`config.mk`:
```
export PLATFORM = ihp-sg13g2
export DESIGN_NAME = mem_access_unit
export DESIGN_NICKNAME = d
export VERILOG_FILES = /design/src/rtl/mem_access_unit.sv
export SDC_FILE = /design/constraint.sdc
export NUM_CORES = 1
export LEC_CHECK = 0
export BUFFER_PORTS_ARGS = -buffer_cell sg13g2_buf_2
export CAP_MARGIN = 20
export CORE_ASPECT_RATIO = 1.75
export CORE_MARGIN = 17
export CORE_UTILIZATION = 50
export DETAILED_ROUTE_END_ITERATION = 8
export PLACE_DENSITY = 0.88
export SLEW_MARGIN = 20
export SYNTH_ARGS = -nofsm -noshare
export SYNTH_HDL_FRONTEND = slang
export SYNTH_SLANG_ARGS = --single-unit
```
`constraint.sdc`:
```
create_clock -name s_clk_i -period 3.65 [get_ports s_clk_i]
set_input_delay 0.73 -clock s_clk_i [delete_from_list [all_inputs] [get_ports s_clk_i]]
set_output_delay 0.73 -clock s_clk_i [all_outputs]
set_load 0.05 [all_outputs]
```
`src/rtl/mem_access_unit.sv`:
```
// Load/store unit bridging the EX stage to an AHB-Lite master port.
// Runs one access at a time: misalignment check, address phase, data phase, result pulse.
module mem_access_unit (
    input  logic        s_clk_i,
    input  logic        s_reset_i,
    input  logic        s_valid_i,
    input  logic        s_ld_i,
    input  logic        s_st_i,
    input  logic [1:0]  s_size_i,
    input  logic        s_unsigned_i,
    input  logic [31:0] s_addr_i,
    input  logic [31:0] s_wdata_i,
    input  logic        s_flush_i,
    output logic [31:0] s_haddr_o,
    output logic [1:0]  s_htrans_o,
    output logic        s_hwrite_o,
    output logic [2:0]  s_hsize_o,
    output logic [31:0] s_hwdata_o,
    input  logic [31:0] s_hrdata_i,
    input  logic        s_hready_i,
    input  logic        s_hresp_i,
    output logic        s_busy_o,
    output logic        s_done_o,
    output logic [31:0] s_rdata_o,
    output logic        s_exc_o,
    output logic [1:0]  s_exc_code_o
);

    typedef enum logic [1:0] {IDLE, ADDR, DATA} state_t;

    state_t      state_reg, state_next;
    logic [31:0] haddr_reg;
    logic        hwrite_reg;
    logic [1:0]  size_reg;
    logic        unsigned_reg;
    logic [31:0] wdata_reg;
    logic        flush_seen_reg;
    logic        done_reg;
    logic        exc_reg;
    logic [1:0]  exc_code_reg;
    logic [31:0] rdata_reg;

    logic        accept;
    logic        misaligned;
    logic        complete;
    logic        flushed;
    logic [7:0]  rd_bytes [4];
    logic [7:0]  lane_byte;
    logic [15:0] lane_half;
    logic [31:0] load_value;
    logic [31:0] hwdata_next;

    assign accept     = (state_reg == IDLE) && s_valid_i && (s_ld_i || s_st_i) && !s_flush_i;
    assign misaligned = ((s_size_i == 2'b01) && s_addr_i[0]) ||
                        ((s_size_i == 2'b10) && (s_addr_i[1:0] != 2'b00));
    assign complete   = (state_reg == DATA) && s_hready_i;
    // A flush arriving on the completing cycle itself must also suppress the pulse.
    assign flushed    = flush_seen_reg || s_flush_i;

    generate
        for (genvar gi = 0; gi < 4; gi++) begin : g_rd_lane
            assign rd_bytes[gi] = s_hrdata_i[8*gi +: 8];
        end
    endgenerate

    assign lane_byte = rd_bytes[haddr_reg[1:0]];
    assign lane_half = haddr_reg[1] ? s_hrdata_i[31:16] : s_hrdata_i[15:0];

    always_comb begin
        load_value = s_hrdata_i;
        case (size_reg)
            2'b00:   load_value = {{24{lane_byte[7] & ~unsigned_reg}}, lane_byte};
            2'b01:   load_value = {{16{lane_half[15] & ~unsigned_reg}}, lane_half};
            default: load_value = s_hrdata_i;
        endcase
    end

    always_comb begin
        hwdata_next = 32'h0;
        if (state_reg == DATA && hwrite_reg) begin
            case (size_reg)
                2'b00:   hwdata_next = {4{wdata_reg[7:0]}};
                2'b01:   hwdata_next = {2{wdata_reg[15:0]}};
                default: hwdata_next = wdata_reg;
            endcase
        end
    end

    always_comb begin
        state_next = state_reg;
        case (state_reg)
            IDLE:    if (accept && !misaligned) state_next = ADDR;
            ADDR:    if (s_hready_i) state_next = DATA;
            DATA:    if (s_hready_i) state_next = IDLE;
            default: state_next = IDLE;
        endcase
    end

    always_ff @(posedge s_clk_i or posedge s_reset_i) begin
        if (s_reset_i) begin
            state_reg      <= IDLE;
            haddr_reg      <= 32'h0;
            hwrite_reg     <= 1'b0;
            size_reg       <= 2'b00;
            unsigned_reg   <= 1'b0;
            wdata_reg      <= 32'h0;
            flush_seen_reg <= 1'b0;
            done_reg       <= 1'b0;
            exc_reg        <= 1'b0;
            exc_code_reg   <= 2'b00;
            rdata_reg      <= 32'h0;
        end else begin
            state_reg <= state_next;
            done_reg  <= 1'b0;
            exc_reg   <= 1'b0;
            if (accept) begin
                haddr_reg      <= s_addr_i;
                hwrite_reg     <= s_st_i;
                size_reg       <= s_size_i;
                unsigned_reg   <= s_unsigned_i;
                wdata_reg      <= s_wdata_i;
                flush_seen_reg <= 1'b0;
                if (misaligned) begin
                    exc_reg      <= 1'b1;
                    exc_code_reg <= s_st_i ? 2'b10 : 2'b01;
                end
            end
            if (state_reg != IDLE && s_flush_i)
                flush_seen_reg <= 1'b1;
            if (complete) begin
                flush_seen_reg <= 1'b0;
                if (!flushed) begin
                    if (s_hresp_i) begin
                        exc_reg      <= 1'b1;
                        exc_code_reg <= 2'b11;
                    end else begin
                        done_reg <= 1'b1;
                        if (!hwrite_reg)
                            rdata_reg <= load_value;
                    end
                end
            end
        end
    end

    assign s_haddr_o    = haddr_reg;
    assign s_htrans_o   = (state_reg == ADDR) ? 2'b10 : 2'b00;
    assign s_hwrite_o   = hwrite_reg;
    assign s_hsize_o    = {1'b0, size_reg};
    assign s_hwdata_o   = hwdata_next;
    assign s_busy_o     = (state_reg != IDLE) || (accept && !misaligned);
    assign s_done_o     = done_reg;
    assign s_exc_o      = exc_reg;
    assign s_exc_code_o = exc_code_reg;
    assign s_rdata_o    = rdata_reg;

endmodule

```
==> impl_results.md, run 1 <==
* Drt pass-1 iters at 5
* Drt wl/cell at roughly 32 um
* Clock slew at reported path FFs at 0.03 ns
* I/O Pins at 214
* RSZ-0062 raised after global routing: no
* CTS buffer count at 17
* Switching power at 1.51 mW
* NumNets Final at 868
* Global-route wire length before repair at 36300 um
* Max FO, Critical Path at 8
* DRC viols at 0
* Final WS setup at 1.44 ns
* Worst Hold Class: reg -> reg
* DR WL Metal4 at 1110 um
* Skew-Pair Late Insertion Delay at a little under 0.3 ns
* CTS Root Cell: buf_8
* Vias in the first global route at 4837
* Port Buffer Count at 211
* Placed Area at 11800 sq um
* GRT Total Usage at approximately a tenth
* Largest net degree at the start of global routing at 17
* Area Overhead vs Synth at 25.4%
* TritonCTS clock tree: done
* Min Tclk post-route at approximately 2.2 ns
* Cell internal pwr at around 3.3 mW
* Failing checks: max-fanout violations
* Setup tns final at 0 ns
* Die area at roughly 31000 sq um
* VDD IR max at just under 5 mV
* Post-Syn Area at 10000 sq um
* CP startpoint kind: register
* N_diodes at 0
* Sink Count at 107
* Placed Cells incl. Taps at 742
* Total setup buffers inserted after CTS at 0
* GRT overflow at 0
* # resized after CTS at 0
* # setup viols final at 0
* Core box area at 19300 sq um
* Register area share after synthesis at 52.4%
* Longest Clk Path Bufs at 2
* Post-route cell area at around 13000 sq um
* Outcome: finished with violations
* Mapped Cells at ~500
* Max-slew violations at 0
* FP Rows at 48
* Final wirelength at 24600 um
* Part of the power in combinational logic at between 30% and 40%
* Share of layout cells above drive strength 1 at a little under a third
* Pwr Density at between 300 and 400 nW/um^2
* Chip Width at roughly 140 um
* Slew @ Worst Pin at 0.393 ns
* Detail Route Antenna Nets at 0
* LEAKAGE at between 500 and 600 nW
* Initial antenna violation count at 0
* Slew Limit Headroom at 84.3%
* GPL Wtd Cong at about 0.6
* Synth area leaders: dfrbpq_1 52%, mux2_1 17%, a21oi_1 4.3%
* Max-fanout violation count at 1
* Starting Density at 51.7%
* CP arrival at between 1 and 1.5 ns
* Flop pwr share at 47.5%
* Pre-CTS setup slack at 1.47 ns
* Yosys reg bits at 107
* Fin crit share at 60.4%
* Htree depth at 4
* Top cell type's share of synthesized area at 52.4%
* Post-synth top area cell: dfrbpq_1
* Metal3 wire len at roughly 10000 um
* Die height at 221 um
* Via count at 4775
* Clk_skew at 0.00259 ns
* Max-capacitance violation count at 0
* Sw frac at 31.2%
* Metal2 wire length at 13000 um
* Post-synth cell types at 33
* DR top layer: Metal5
* Crit path kind: reg -> out
* Req. time, crit path at 2.92 ns
* Most common flop cell mapped by yosys: dfrbpq_1
* Starting DRC count in detailed routing at 361
* Tapcells at 0
* Post-DP HPWL at 20300 um
* Post-route core utilization at 64.9%
* Clock power frac at 20.6%
* Final Hold Vio Count at 0
* Avg Synthesized Cell Area at 19.4 sq um
* Via density per instance at 6.25
* Fmax at 453 MHz
* # hold bufs at CTS at 0
* Yosys Warn Count at 1
* Layout Cells excl Fill at 764
* Nature of the critical path endpoint: output pin
==> synthesized netlist by cell type (2+ instances only) <==
cell,instances
dfrbpq_1,107
mux2_1,96
nand2_1,57
a21oi_1,47
nor2_1,24
o21ai_1,23
and2_1,21
inv_1,21
buf_1,15
nor2b_1,14
a21o_1,10
buf_4,9
buf_8,9
a22oi_1,8
buf_2,8
a221oi_1,7
nand3b_1,7
and3_1,6
nand2b_1,6
or2_1,3
and3_2,2
nand2b_2,2
nor2_2,2
or3_1,2
==> per-stage QoR <==
| stage | power [mW] | hold WS (ns) |
|---|---|---|
| floorplan | 3.38 | 0.298 |
| global placement | 3.79 | 0.293 |
| detailed placement | 3.85 | 0.297 |
| CTS | 4.85 | 0.308 |
| global route | 5.02 | 0.321 |
| finish | 4.84 | 0.306 |
==> power by group through the flow <==
stage	logic (mW)	clock network (mW)	registers (mW)
6_report	1.54	0.994	2.30
2_1_floorplan	0.651	0	2.73
5_1_grt	1.64	1.05	2.33
3_5_place_dp	1.54	0	2.31
3_3_place_gp	1.50	0	2.30
4_1_cts	1.54	1.01	2.30
==> worst max-delay path, stage by stage, from the launching register on <==
cell and delay, ns:
dfrbpq_1 0.26, nor2b_1 0.15, nand2_1 0.14, buf_1 0.19, buf_1 0.16, nor2_1 0.10
buf_2 0.18
==> cell families (layout without fill, tap and decap cells) <==
logic type / after synthesis / after routing / synth area share, %
other cells: 1 / 2 / 0.0726
compound gates: 95 / 95 / 9.50
simple gates: 152 / 152 / 13.4
mux: 97 / 97 / 17.8
buf+inv: 63 / 311 / 6.84
flops: 107 / 107 / 52.4
==> per-layer routing <==
layer   GRT usage [%]  vias to the layer above
Metal2           28.2                     2239
Metal3           15.4                      184
Metal4          0.441                        2
Metal5              0                        -
Metal1              -                     2350
==> layout make-up <==
type / instances / area [sq um]
tie: 2 / 14.5
fill: 911 / 6790
inverter: 21 / 114
clock buffer: 17 / 749
timing repair buffer: 268 / 2330
sequential: 107 / 5240
clock inverter: 5 / 27.2
multi-input combinational: 344 / 4070
==> cell usage in the layout, fill, tap and decap left out <==
| cell type | count |
|---|---|
| buf_8 | 1 |
| and2_1 | 21 |
| nor2_1 | 24 |
| nor4_1 | 1 |
| a22oi_1 | 8 |
| o21ai_1 | 23 |
| a21o_1 | 10 |
| tielo | 2 |
| nor4_2 | 1 |
| and4_1 | 1 |
| mux4_1 | 1 |
| and3_2 | 2 |
| buf_1 | 56 |
| or3_1 | 2 |
| nand4_1 | 1 |
| buf_16 | 16 |
| nand3b_1 | 7 |
| mux2_1 | 96 |
| nor2b_1 | 14 |
| nand2b_1 | 6 |
| a21oi_1 | 47 |
| dfrbpq_1 | 107 |
| buf_2 | 212 |
| nand2_1 | 57 |
| nor3_2 | 1 |
| nor2_2 | 2 |
| a221oi_1 | 7 |
| nor3_1 | 1 |
| inv_1 | 26 |
| or2_1 | 3 |
| nand2b_2 | 2 |
| and3_1 | 6 |
==> path summary, 6_finish.rpt <==
| check | slack, ns | start | cells past startpoint | to |
|---|---|---|---|---|
| max in group asynchronous | 1.91 | s_reset_i | 6 | wdata_reg[13] |
| setup / recovery | 1.44 | state_reg[1] | 6 | s_hwdata_o[21] |
| setup reg to reg | 2.06 | state_reg[0] | 6 | s_haddr_o[3] |
| hold reg to reg | 0.31 | s_rdata_o[10] | 2 | s_rdata_o[10] |
| hold / removal | 0.31 | s_rdata_o[10] | 2 | s_rdata_o[10] |
| min in group asynchronous | 0.70 | s_reset_i | 2 | s_rdata_o[14] |
No activity file was read; power rests on OpenSTA's default activity.
==> run 2, diff against run 1 <==
==> constraint.sdc (replaced) <==
create_clock -name s_clk_i -period 2.25 [get_ports s_clk_i]
set_input_delay 0.45 -clock s_clk_i [delete_from_list [all_inputs] [get_ports s_clk_i]]
set_output_delay 0.45 -clock s_clk_i [all_outputs]
set_load 0.05 [all_outputs]
==> impl_results.md, run 2 (synthesis gave the netlist of run 1 again) <==
* Outcome: finished with violations (unchanged)
* Failing checks: max-fanout violations (unchanged)
* Drt pass-1 iters at 4 (was 5)
* Slew Limit Headroom at 83.4% (was 84.3%)
* GPL Wtd Cong at 0.602 (was 0.601)
* Cell internal pwr at 5.40 mW (was 3.33 mW)
* Switching power at 2.43 mW (was 1.51 mW)
* # setup viols final at 0 (unchanged)
* DR top layer: Metal4 (was Metal5)
* Crit path kind: reg -> out (unchanged)
* GRT Total Usage at 10.4% (was 10.6%)
* Sw frac at 31.0% (was 31.2%)
* Flop pwr share at 47.6% (was 47.5%)
* Initial antenna violation count at 0 (unchanged)
* Pwr Density at 621 nW/um^2 (was 385 nW/um^2)
* Max-capacitance violation count at 0 (unchanged)
* Skew-Pair Late Insertion Delay at 0.30 ns (was 0.29 ns)
* Fill cells at 924 (was 911)
* Final Hold Vio Count at 0 (unchanged)
* Share of layout cells above drive strength 1 at 31.0% (about the same)
* Starting Density at 51.7% (unchanged)
* Vias in the first global route at 4856 (was 4837)
* CP arrival at 1.50 ns (was 1.48 ns)
* CTS buffer count at 17 (unchanged)
* Drt wl/cell at 31.3 um (was 32.2 um)
* Worst r2r src: state_reg[0] (unchanged)
* Clock slew at reported path FFs at 0.03 ns (about the same)
* Worst reg2reg endpoint: s_rdata_o[0] (was s_haddr_o[3])
* Most common cell after layout, fill and taps aside: buf_2 (unchanged)
* I/O Pins at 214 (unchanged)
* Post-route core utilization at 65.2% (was 64.9%)
* # hold bufs at CTS at 0 (unchanged)
* Detail Route Antenna Nets at 0 (unchanged)
* GRT overflow at 0 (unchanged)
* Chip Width at 141 um (unchanged)
* N_diodes at 0 (unchanged)
* Sink Count at 107 (unchanged)
* Max FO, Critical Path at 8 (unchanged)
* Global-route wire length before repair at 35900 um (was 36300 um)
* FF/Latch Area at 5240 sq um (unchanged)
* Tapcells at 0 (unchanged)
* Fmax at about 500 MHz
* Area Overhead vs Synth at 26.1% (was 25.4%)
* Starting DRC count in detailed routing at 314 (was 361)
* Fin crit share at 86.7%
* Final WS setup at 0.299 ns (was 1.44 ns)
* FF-to-FF path depth at 6 (unchanged)
* Clock power frac at 20.5% (was 20.6%)
* CP startpoint kind: register (unchanged)
* LEAKAGE at 517 nW (was 523 nW)
* Max-slew violations at 0 (unchanged)
* Part of the power in combinational logic at 32.0% (was 31.9%)
* Die area at 31200 sq um (unchanged)
* CTS Root Cell: buf_8 (unchanged)
* TritonCTS clock tree: done (unchanged)
* Worst Hold Class: reg -> reg (unchanged)
* Metal3 wire len at 10300 um (was 10500 um)
* Core box area at 19300 sq um (unchanged)
* Longest Clk Path Bufs at 2 (unchanged)
* Post-DP HPWL at 20100 um (was 20300 um)
* Htree depth at 4 (unchanged)
* Hold Startpoint: s_rdata_o[2] (was s_rdata_o[10])
* FP Rows at 48 (unchanged)
* Largest net degree at the start of global routing at 17 (unchanged)
* Final wirelength at 24200 um (was 24600 um)
* Clk_skew at 0.0100 ns (was 0.00259 ns)
* # resized after CTS at 0 (unchanged)
* Slew @ Worst Pin at 0.416 ns (was 0.393 ns)
* Footprint of the multi-input gates at 4070 sq um (unchanged)
* Via density per instance at 6.09 (was 6.25)
* NumNets Final at 876 (was 868)
* Endpoint, Worst Hold: s_rdata_o[2] (was s_rdata_o[10])
* Max-fanout violation count at 1 (unchanged)
* VDD IR max at 9.72 mV (was 4.81 mV)
* Req. time, crit path at 1.80 ns (was 2.92 ns)
* Die height at 221 um (unchanged)
* DR WL Metal4 at 1140 um (was 1110 um)
* R2R Setup Slk at 0.78 ns (was 2.06 ns)
* Metal2 wire length at 12700 um (was 13000 um)
* Most frequent cells in the layout: 212 x buf_2, 107 x dfrbpq_1, 96 x mux2_1 (unchanged)
* RSZ-0062 raised after global routing: no (unchanged)
* Nature of the critical path endpoint: output pin (unchanged)
* Hold Path Depth at 2 (unchanged)
* Setup tns final at 0 ns (unchanged)
* Min Tclk post-route at 1.95 ns
* Via count at 4700 (was 4775)
* Pre-CTS setup slack at 0.525 ns (was 1.47 ns)
* Total setup buffers inserted after CTS at 0 (unchanged)
* Port Buffer Count at 211 (unchanged)
* DRC viols at 0 (unchanged)
[run 2: changes by cell type in the layout (fill, tap and decap cells not counted), sizes merged]
cell / previous run / this run
buf: 285 / 293
[run 2: routing by layer]
layer,track usage (%),vias to the layer above
Metal4,0.499,0
Metal5,0,-
Metal2,27.2,2181
Metal3,15.3,161
Metal1,-,2358
[run 2: power groups by stage]
stage          Sequential, mW  Combinational (mW)  Clock, mW
3_3_place_gp             3.72                2.43          0
4_1_cts                  3.73                2.51       1.62
6_report                 3.72                2.50       1.60
2_1_floorplan            4.43                1.06          0
3_5_place_dp             3.75                2.49          0
5_1_grt                  3.78                2.65       1.69
[run 2: layout make-up]
type	count	area share, %
Inverter	21	0.921
Multi-Input combinational cell	344	32.3
Tie cell	2	0.115
Clock inverter	5	0.216
Clock buffer	17	5.94
Timing Repair Buffer	276	19.0
Sequential cell	107	41.6
[run 2: critical path: stages, from the launching register on]
cell	delay (ns)
dfrbpq_1	0.25
nor2b_1	0.16
nand2_1	0.23
buf_4	0.16
buf_1	0.13
a21oi_1	0.10
buf_2	0.17
[run 2: worst max path at each step]
| stage | from | end | slack, ns |
|---|---|---|---|
| 2_1_floorplan | size_reg[0] | s_hwdata_o[28] | 0.58 |
| 3_3_place_gp | s_flush_i | s_rdata_o[0] | 0.57 |
| 3_5_place_dp | s_flush_i | s_rdata_o[0] | 0.53 |
| 4_1_cts | state_reg[1] | s_hwdata_o[27] | 0.29 |
| 5_1_grt | state_reg[1] | s_hwdata_o[29] | 0.17 |
| 6_report | state_reg[1] | s_hwdata_o[13] | 0.30 |
[run 2: metrics by stage]
stage,hold slack (ns),instance area (sq um),power [mW],instances
2_1_floorplan,0.298,10000,5.48,516
3_3_place_gp,0.292,11800,6.16,750
3_5_place_dp,0.296,11800,6.24,750
4_1_cts,0.291,12600,7.86,772
5_1_grt,0.296,12600,8.13,772
6_report,0.301,12600,7.83,772
==> run 3, diff against run 2 <==
--- a/config.mk
+++ b/config.mk
@@ -8,7 +8,7 @@
 export BUFFER_PORTS_ARGS = -buffer_cell sg13g2_buf_2
 export CAP_MARGIN = 20
 export CORE_ASPECT_RATIO = 1.75
-export CORE_MARGIN = 17
+export CORE_MARGIN = 22
 export CORE_UTILIZATION = 50
 export DETAILED_ROUTE_END_ITERATION = 8
 export PLACE_DENSITY = 0.88
==> impl_results.md, run 3 (synthesis gave the netlist of run 1 again) <==
* # setup viols final at 0 (unchanged)
* Skew-Pair Late Insertion Delay at 0.30 ns (about the same)
* # hold bufs at CTS at 0 (unchanged)
* Setup tns final at 0 ns (unchanged)
* NumNets Final at 875 (was 876)
* Failing checks: max-fanout violations (unchanged)
* Port Buffer Count at 211 (unchanged)
* Hold WS at 0.290 ns (was 0.301 ns)
* CTS buffer count at 17 (unchanged)
* Starting Density at 50.7% (was 51.7%)
* Post-DP HPWL at 22000 um (was 20100 um)
* Htree depth at 4 (unchanged)
* Min Tclk post-route at 1.96 ns (was 1.95 ns)
* Outcome: finished with violations (unchanged)
* Drt wl/cell at 33.8 um (was 31.3 um)
* LEAKAGE at 543 nW (was 517 nW)
* DRC viols at 0 (unchanged)
* Max FO, Critical Path at 8 (unchanged)
* Worst Hold Class: in -> reg (was reg -> reg)
* GPL Wtd Cong at 0.620 (was 0.602)
* Longest Clk Path Bufs at 2 (unchanged)
* Crit path max-delay cell type: dfrbpq_1 (unchanged)
* Final WS setup at 0.294 ns (was 0.299 ns)
* Placed Area at 11800 sq um (about the same)
* Clock slew at reported path FFs at 0.03 ns (about the same)
* RSZ-0062 raised after global routing: no (unchanged)
* Clock power frac at 20.5% (about the same)
* Core box area at 19700 sq um (was 19300 sq um)
* Sw frac at 31.0% (about the same)
* Metal3 wire len at 11700 um (was 10300 um)
* # resized after CTS at 0 (unchanged)
* Fmax at 511 MHz (was 513 MHz)
* Global-route wire length before repair at 37800 um (was 35900 um)
* TritonCTS clock tree: done (unchanged)
* Fill cells at 956 (was 924)
* Via count at 4711 (was 4700)
* Die area at 34900 sq um (was 31200 sq um)
* Clk_skew at 0.00488 ns (was 0.0100 ns)
* Fin crit share at 86.9% (was 86.7%)
* Share of layout cells above drive strength 1 at 31.1% (was 31.0%)
* Final wirelength at 26100 um (was 24200 um)
* N_diodes at 0 (unchanged)
* Area Overhead vs Synth at 26.0% (was 26.1%)
* Cell internal pwr at 5.40 mW (about the same)
* Largest net degree at the start of global routing at 17 (unchanged)
* CP Cell Sequence: nor2b_1, nand2_1, buf_1, a21oi_1, buf_2 (was nor2b_1, nand2_1, buf_4, buf_1, a21oi_1, buf_2)
* CP arrival at 1.51 ns (was 1.50 ns)
* Final Hold Vio Count at 0 (unchanged)
* Pre-CTS setup slack at 0.552 ns (was 0.525 ns)
* Most frequent cells in the layout: 214 x buf_2, 107 x dfrbpq_1, 96 x mux2_1 (was 212 x buf_2, 107 x dfrbpq_1, 96 x mux2_1)
* Placed Cells incl. Taps at 749 (was 750)
* CTS Root Cell: buf_8 (unchanged)
* Post-route core utilization at 63.8% (was 65.2%)
* Die height at 231 um (was 221 um)
* Flop pwr share at 47.6% (about the same)
* Starting DRC count in detailed routing at 249 (was 314)
* DR WL Metal4 at 1110 um (was 1140 um)
* GRT Total Usage at 10.1% (was 10.4%)
* VDD IR max at 6.03 mV (was 9.72 mV)
* Post-route cell area at 12600 sq um (about the same)
* Vias in the first global route at 4855 (was 4856)
* Total setup buffers inserted after CTS at 0 (unchanged)
* Switching power at 2.43 mW (about the same)
* Max-capacitance violation count at 0 (unchanged)
* Crit path kind: reg -> out (unchanged)
* Chip Width at 151 um (was 141 um)
* Tapcells at 0 (unchanged)
* FF-to-FF path depth at 7 (was 6)
* Max-slew violations at 0 (unchanged)
* FP Rows at 49 (was 48)
* Slew Limit Headroom at 86.1% (was 83.4%)
* Pwr Density at 622 nW/um^2 (was 621 nW/um^2)
* Via density per instance at 6.11 (was 6.09)
* Initial antenna violation count at 0 (unchanged)
* Drt pass-1 iters at 4 (unchanged)
* Detail Route Antenna Nets at 0 (unchanged)
* Layout Cells excl Fill at 771 (was 772)
* Req. time, crit path at 1.80 ns (about the same)
* Part of the power in combinational logic at 31.9% (was 32.0%)
* Hold Path Depth at 2 (unchanged)
* Max-fanout violation count at 1 (unchanged)
* Most common cell after layout, fill and taps aside: buf_2 (unchanged)
* Slew @ Worst Pin at 0.349 ns (was 0.416 ns)
* Sink Count at 107 (unchanged)
* Pwr Total at 7.83 mW (about the same)
* CP startpoint kind: register (unchanged)
* Nature of the critical path endpoint: output pin (unchanged)
* I/O Pins at 214 (unchanged)
* GRT overflow at 0 (unchanged)
* Metal2 wire length at 13300 um (was 12700 um)
* Critical path's largest stage delay at 0.25 ns (about the same)
==> run 3: cell types whose count changed in the layout (fill, tap and decap cells not counted), sizes merged <==
| cell | delta |
|---|---|
| buf | -1 |
==> run 3: worst paths after layout <==
kind                             endpoint          from  slack (ns)
max                        s_hwdata_o[11]  state_reg[1]        0.29
min                              s_done_o     s_hresp_i        0.29
max reg2reg                  s_rdata_o[2]  s_haddr_o[1]        0.74
min reg2reg                  s_rdata_o[1]  s_rdata_o[1]        0.30
max in group asynchronous    s_rdata_o[3]     s_reset_i        1.26
min in group asynchronous   s_haddr_o[30]     s_reset_i        0.44
==> run 3: power by group through the flow <==
stage                     sequential [mW]  combinational, mW  clock (mW)
after floorplan                      4.43               1.06           0
after global placement               3.72               2.44           0
after detailed placement             3.74               2.51           0
after CTS                            3.73               2.52        1.62
after global routing                 3.78               2.66        1.68
final                                3.73               2.50        1.60
==> run 3: per-layer routing <==
metal | track usage [%] | share of wire [%]
Metal2 | 25.6 | 51
Metal3 | 15.7 | 45
Metal4 | 0.271 | 4.3
Metal5 | 0 | 0.019
==> run 3: area by class of cell <==
| type | instances | area, sq um | area share, % |
|---|---|---|---|
| Clock buffer | 17 | 749 | 5.95 |
| Clock inverter | 5 | 27.2 | 0.216 |
| Inverter | 21 | 116 | 0.922 |
| Multi-Input combinational cell | 344 | 4070 | 32.3 |
| Sequential cell | 107 | 5240 | 41.6 |
| Tie cell | 2 | 14.5 | 0.115 |
| Timing Repair Buffer | 275 | 2380 | 18.9 |
==> run 3: critical path, delay by kind of cell (launching register included) <==
| kind | cells | cell delay (ns) |
|---|---|---|
| and+or+nand+nor | 2 | 0.43 |
| DFF | 1 | 0.25 |
| buffers and inverters | 2 | 0.38 |
| AOI/OAI and AO/OA | 1 | 0.14 |
